$ cat config.mk
export PLATFORM = asap7
export DESIGN_NAME = secded_decoder_pipe
export DESIGN_NICKNAME = d
export VERILOG_FILES = /design/src/rtl/secded_decoder_pipe.sv
export SDC_FILE = /design/constraint.sdc
export NUM_CORES = 1
export LEC_CHECK = 0
export BUFFER_PORTS_ARGS = -buffer_cell BUFx2_ASAP7_75t_R
export CAP_MARGIN = 20
export CELL_PAD_IN_SITES_DETAIL_PLACEMENT = 1
export CELL_PAD_IN_SITES_GLOBAL_PLACEMENT = 1
export CORE_MARGIN = 1
export CORE_UTILIZATION = 39
export CORNER = BC
export DETAILED_ROUTE_END_ITERATION = 16
export HOLD_SLACK_MARGIN = 12.0
export PLACE_DENSITY_LB_ADDON = 0.1
export SYNTH_ARGS = -nofsm -noshare
export SYNTH_HDL_FRONTEND = slang
export SYNTH_SLANG_ARGS = --single-unit
$ cat constraint.sdc
# times in ps, capacitances in fF
create_clock -name clk -period 355 [get_ports clk]
set_input_delay 71 -clock clk [delete_from_list [all_inputs] [get_ports clk]]
set_output_delay 71 -clock clk [all_outputs]
set_load 2 [all_outputs]
$ cat src/rtl/secded_decoder_pipe.sv
// secded_decoder_pipe: two-stage 72/64 SECDED decoder with valid/ready on both sides.
// Ports: clk, rst (sync, high); in_valid/in_ready/in_data[71:0] = {check, data};
//   out_valid/out_ready/out_data/out_ce/out_ue/out_pos/out_syn; cnt_clr, ce_cnt, ue_cnt.

package SECDED_ECC_pkg;

  // Data column i is the i-th 8-bit value, in ascending order, with odd weight >= 3.
  // Odd weights make every double error an even-weight syndrome that no column matches.
  function automatic logic [511:0] gen_cols();
    logic [511:0] t;
    logic [7:0]   b;
    int           n;
    int           w;
    t = '0;
    n = 0;
    for (int v = 0; v < 256; v++) begin
      b = v[7:0];
      w = $countones(b);
      if (w >= 3 && (w % 2) == 1 && n < 64) begin
        t[n*8 +: 8] = b;
        n++;
      end
    end
    return t;
  endfunction

  localparam logic [511:0] COL_TAB = gen_cols();

  function automatic logic [7:0] mega_xor(input logic [63:0] d);
    logic [7:0] s;
    s = '0;
    for (int i = 0; i < 64; i++) begin
      if (d[i]) s = s ^ COL_TAB[i*8 +: 8];
    end
    return s;
  endfunction

endpackage

module secded_decoder_pipe #(
  parameter int CNT_W = 16
) (
  input  logic             clk,
  input  logic             rst,
  input  logic             in_valid,
  output logic             in_ready,
  input  logic [71:0]      in_data,
  output logic             out_valid,
  input  logic             out_ready,
  output logic [63:0]      out_data,
  output logic             out_ce,
  output logic             out_ue,
  output logic [6:0]       out_pos,
  output logic [7:0]       out_syn,
  input  logic             cnt_clr,
  output logic [CNT_W-1:0] ce_cnt,
  output logic [CNT_W-1:0] ue_cnt
);
  import SECDED_ECC_pkg::*;

  // Columns 64..71 are the unit vectors of the check bits.
  localparam logic [575:0] COL72 = {
    8'h80, 8'h40, 8'h20, 8'h10,
    8'h08, 8'h04, 8'h02, 8'h01,
    COL_TAB
  };

  logic             s1_valid_q, s1_valid_d;
  logic [71:0]      s1_cw_q, s1_cw_d;
  logic [7:0]       s1_syn_q, s1_syn_d;

  logic             out_valid_q, out_valid_d;
  logic [63:0]      out_data_q, out_data_d;
  logic             out_ce_q, out_ce_d;
  logic             out_ue_q, out_ue_d;
  logic [6:0]       out_pos_q, out_pos_d;
  logic [7:0]       out_syn_q, out_syn_d;

  logic [CNT_W-1:0] ce_cnt_q, ce_cnt_d;
  logic [CNT_W-1:0] ue_cnt_q, ue_cnt_d;

  logic             s2_load;
  logic             s1_load;
  logic             out_fire;
  logic [6:0]       hit_cnt;
  logic [6:0]       hit_pos;
  logic             is_ce;
  logic             is_ue;
  logic [63:0]      fix_data;

  // Classification of the word sitting in S1.
  always_comb begin
    hit_cnt = '0;
    hit_pos = '0;
    for (int k = 0; k < 72; k++) begin
      if (s1_syn_q == COL72[k*8 +: 8]) begin
        hit_cnt = hit_cnt + 7'd1;
        hit_pos = 7'(k);
      end
    end
    is_ce    = (hit_cnt == 7'd1);
    is_ue    = (s1_syn_q != 8'h00) && !is_ce;
    fix_data = s1_cw_q[63:0];
    if (is_ce && !hit_pos[6]) begin
      fix_data[hit_pos[5:0]] = ~fix_data[hit_pos[5:0]];
    end
  end

  always_comb begin
    s2_load  = !out_valid_q || out_ready;
    s1_load  = !s1_valid_q || s2_load;
    out_fire = out_valid_q && out_ready;

    s1_valid_d = s1_valid_q;
    s1_cw_d    = s1_cw_q;
    s1_syn_d   = s1_syn_q;
    if (s1_load) begin
      s1_valid_d = in_valid;
      if (in_valid) begin
        s1_cw_d  = in_data;
        s1_syn_d = in_data[71:64] ^ mega_xor(in_data[63:0]);
      end
    end

    out_valid_d = out_valid_q;
    out_data_d  = out_data_q;
    out_ce_d    = out_ce_q;
    out_ue_d    = out_ue_q;
    out_pos_d   = out_pos_q;
    out_syn_d   = out_syn_q;
    if (s2_load) begin
      out_valid_d = s1_valid_q;
      if (s1_valid_q) begin
        out_data_d = fix_data;
        out_ce_d   = is_ce;
        out_ue_d   = is_ue;
        out_pos_d  = is_ce ? hit_pos : 7'd0;
        out_syn_d  = s1_syn_q;
      end
    end

    // Clear wins over a same-cycle increment.
    ce_cnt_d = ce_cnt_q;
    ue_cnt_d = ue_cnt_q;
    if (cnt_clr) begin
      ce_cnt_d = '0;
      ue_cnt_d = '0;
    end else if (out_fire) begin
      if (out_ce_q && ce_cnt_q != '1) ce_cnt_d = ce_cnt_q + CNT_W'(1);
      if (out_ue_q && ue_cnt_q != '1) ue_cnt_d = ue_cnt_q + CNT_W'(1);
    end
  end

  always_ff @(posedge clk) begin
    if (rst) begin
      s1_valid_q  <= 1'b0;
      s1_cw_q     <= '0;
      s1_syn_q    <= '0;
      out_valid_q <= 1'b0;
      out_data_q  <= '0;
      out_ce_q    <= 1'b0;
      out_ue_q    <= 1'b0;
      out_pos_q   <= '0;
      out_syn_q   <= '0;
      ce_cnt_q    <= '0;
      ue_cnt_q    <= '0;
    end else begin
      s1_valid_q  <= s1_valid_d;
      s1_cw_q     <= s1_cw_d;
      s1_syn_q    <= s1_syn_d;
      out_valid_q <= out_valid_d;
      out_data_q  <= out_data_d;
      out_ce_q    <= out_ce_d;
      out_ue_q    <= out_ue_d;
      out_pos_q   <= out_pos_d;
      out_syn_q   <= out_syn_d;
      ce_cnt_q    <= ce_cnt_d;
      ue_cnt_q    <= ue_cnt_d;
    end
  end

  assign in_ready  = s1_load;
  assign out_valid = out_valid_q;
  assign out_data  = out_data_q;
  assign out_ce    = out_ce_q;
  assign out_ue    = out_ue_q;
  assign out_pos   = out_pos_q;
  assign out_syn   = out_syn_q;
  assign ce_cnt    = ce_cnt_q;
  assign ue_cnt    = ue_cnt_q;

endmodule

==> run_results.csv <==
group,metric,value,unit
floorplanning,ios,192,
pwr,ir_drop,8.58,mV
global_route,grt.total_usage,11.8,%
drt,first_pass_iters,4,
floorplanning,die_h,23.6,um
clock_tree,cts_tree,"built",
final_layout,antenna_cells,0,
final_layout,fill_cells,3012,
timing,clock-skew-final,6.93,ps
outcome,violations,"setup timing",
setup_path,worstPathCellList,"BUFx6f, NOR2x2, BUFx3, AND3x1, AO22x1, OR4x1, OR3x1, OA21x2, AO33x2, OR3x1, AO222x2, AO31x2, BUFx6f, OA211x2, AOI211x1",
synthesis,yosys_warnings,1,
synthesis,yosysTopAreaCell,"DFFHQNx1",
synthesis,synth.avg_cell_area,0.130,um2
synthesis,synth-seq-cells,187,
setup_path,worstSetupStartpointType,"register",
floorplanning,die_w,23.6,um
synthesis,synth_seq_area_share,30.1,%
synthesis,synth_most_common_cell,"DFFHQNx1",
synthesis,synth.net_count,1470,
global_route,grt_overflow,0,
synthesis,synth.distinct_cells,44,
clock_tree,clock-root-buffer,"BUFx8",
setup_path,worstSetupPathType,"register to register",
timing,rsz0062_at_grt,"yes",
pwr,switchingPower,1.57,mW
synthesis,synthArstFlopShare,0,%
clock_tree,cts_sinks,187,
timing,setup_viol,64,
outcome,status,"finished, violations left",
synthesis,synth_comb_area_leader,"compound AO/OA/AOI/OAI gates",
final_layout,nets,1757,
timing,worst_pin_slew,231,ps
final_layout,area_delta_synth_final,19.6,%
pwr,seq_power_share,21.6,%
global_route,first_global_vias,13000,
synthesis,synth_fa_ha_area_share,0,%
global_route,grt_start_max_net_pins,72,
pwr,swShare,36.0,%
drt,first_iter_violations,429,
flow_run,max_cap_viol_count,0,
drt,vias_per_cell,7.77,
global_route,grt_first_pass_wirelength,8000,um
setup_path,crit_path_end_kind,"register",
timing,finalCritPeriodShare,113,%
drt,dr_total_vias,14400,
floorplanning,core-area,458,um2
synthesis,yosys.area_share.xor_xnor,14.3,%
final_layout,multi_input_area,111,um2
pwr,p_clk_share,19.5,%
clock_tree,cts_buffer_depth,2,
timing,slew_headroom,27.8,%
drt,drc,0,
placement,dp_hpwl,4420,um
pwr,pwr-share-comb,58.9,%
timing,finalHoldViolCount,0,
clock_tree,cts_max_level,4,
synthesis,synth-compound-area-share,26.2,%
synthesis,synthTopCellsByArea,"DFFHQNx1 (30%), XNOR2x2 (12%), OA211x2 (9.9%)",
drt,postRouteAntennaNets,0,
synthesis,synthSimpleGateAreaFrac,20.6,%
timing,max_clock_freq,2500,MHz
synthesis,synth.cell_area,181,um2
pwr,finalPower,4.36,mW
placement,io_buffer_count,191,
pwr,total_leakage_power,151,nW
setup_path,cp.required,400,ps
clock_tree,clk_pin_slew,10,ps
worst_hold_path,hold_class,"primary input to register",
floorplanning,num_rows,79,
drt,wl,5530,um
setup_path,critPathMaxStageDelay,48,ps
final_layout,drive_gt1_share,50.0,%
clock_tree,cts_buffers,17,
clock_tree,cts_hold_buf,0,
pwr,internal_power,2.79,mW
synthesis,synth_top_cells_by_count,"DFFHQNx1 (187), NAND2x1 (173), OA211x2 (153)",
timing,final.setup.tns,-2470,ps
placement,gp_congestion,0.643,
synthesis,yosysTopAreaCellShare,30.1,%
setup_path,crit_fanout,6,
setup_path,crit_arrival,446,ps
synthesis,postSynthCellCount,1393,
setup_path,cp_slowest_cell,"DFFHQNx2",
final_layout,register_area,54.5,um2
timing,worst_slack,-45.2,ps
synthesis,synthFlopType,"DFFHQNx1",
final_layout,final_area,217,um2
placement,placed_cell_area,207,um2
timing,drv_slew,0,
clock_tree,clkLatencyLatePin,64,ps
pwr,power.density,20100,nW/um2
drt,wl_per_cell,2.99,um
timing,min_period,400,ps
floorplanning,die_area,555,um2
floorplanning,start_util,39.5,%
stage by stage:
step	hold slack, ps	cells	setup WS (ps)	util, %
floorplan	38.9	1393	-22.0	-
global placement	40.3	1795	-29.7	45.1
detailed placement	40.3	1795	-31.9	45.1
CTS	23.0	1845	-39.6	47.1
global route	26.8	1849	-49.9	47.2
finish	29.4	1849	-45.2	47.2
power by group through the flow:
stage / logic, mW / clock network [mW] / registers (mW)
2_1_floorplan: 1.81 / 0 / 0.948
3_3_place_gp: 2.33 / 0 / 0.966
3_5_place_dp: 2.34 / 0 / 0.966
4_1_cts: 2.53 / 0.862 / 0.942
5_1_grt: 2.64 / 0.886 / 0.946
6_report: 2.57 / 0.850 / 0.943
layout make-up:
class                           instances  share of cell area (%)
Clock inverter                          7                   0.411
Tap cell                              158                    2.13
Sequential cell                       187                    25.2
Timing Repair Buffer                  382                    15.3
Multi-Input combinational cell        953                    51.3
Clock buffer                           23                    2.84
Inverter                              139                    2.89
per-layer routing:
metal	global-route usage (%)	routed length, um
M2	30.9	2590
M3	21.3	2430
M4	3.09	360
M5	2.74	140
M6	0	0
M7	0.120	6
path summary, 6_finish.rpt:
check / start / end / slack, ps / cells past startpoint
setup / recovery: s1_syn_q[2]$_SDFFE_PP0P_ / out_data[10]$_SDFFE_PP0P_ / -45 / 15
hold reg to reg: out_data[41]$_SDFFE_PP0P_ / out_data[41]$_SDFFE_PP0P_ / 40 / 1
setup reg to reg: s1_syn_q[2]$_SDFFE_PP0P_ / out_data[10]$_SDFFE_PP0P_ / -45 / 15
hold / removal: in_data[59] / s1_cw_q[59]$_SDFFE_PP0P_ / 29 / 2
registers in the layout, summed over array words and instances (netlist names):
signal      count
out_data       64
s1_cw_q        64
ce_cnt         16
ue_cnt         16
out_syn         8
s1_syn_q        8
out_pos         7
out_ce          1
out_ue          1
out_valid       1
s1_valid_q      1
logic make-up after synthesis:
family	count (synthesis)
simple gates	404
compound gates	387
flops	187
xor+xnor	162
buf+inv	253
critical path: cells and delay by family (launching register included):
kind | cells | cell delay, ps
buffers and inverters | 3 | 52
and+or+nand+nor | 5 | 107
AOI/OAI and AO/OA | 7 | 170
DFF | 1 | 48
what timing repair did:
item,CTS,global route
cloned,6,0
resized for setup,26,5
setup buffers,14,4
endpoints found under the setup margin,64,64
pin swaps,16,8
placed cells by master, fill, tap and decap left out, drive strengths merged, types with 2 or more instances in the layout:
master | synthesis | routed
AND2 | 44 | 44
AND3 | 39 | 39
AND4 | 24 | 24
AND5 | 8 | 8
AO21 | 89 | 89
AO22 | 5 | 5
AO221 | 9 | 9
AO31 | 2 | 2
AO32 | 4 | 4
AO33 | 2 | 2
AOI21 | 9 | 9
AOI211 | 69 | 69
AOI22 | 3 | 3
AOI221 | 3 | 3
BUF | 114 | 405
DFFHQN | 187 | 187
INV | 139 | 145
NAND2 | 173 | 173
NOR2 | 17 | 17
NOR3 | 7 | 7
OA21 | 22 | 22
OA211 | 153 | 153
OA33 | 2 | 2
OAI21 | 11 | 11
OAI22 | 2 | 2
OR2 | 20 | 20
OR3 | 44 | 44
OR4 | 17 | 17
OR5 | 10 | 10
XNOR2 | 140 | 140
XOR2 | 22 | 22
Power figures use the tool's default switching activity.
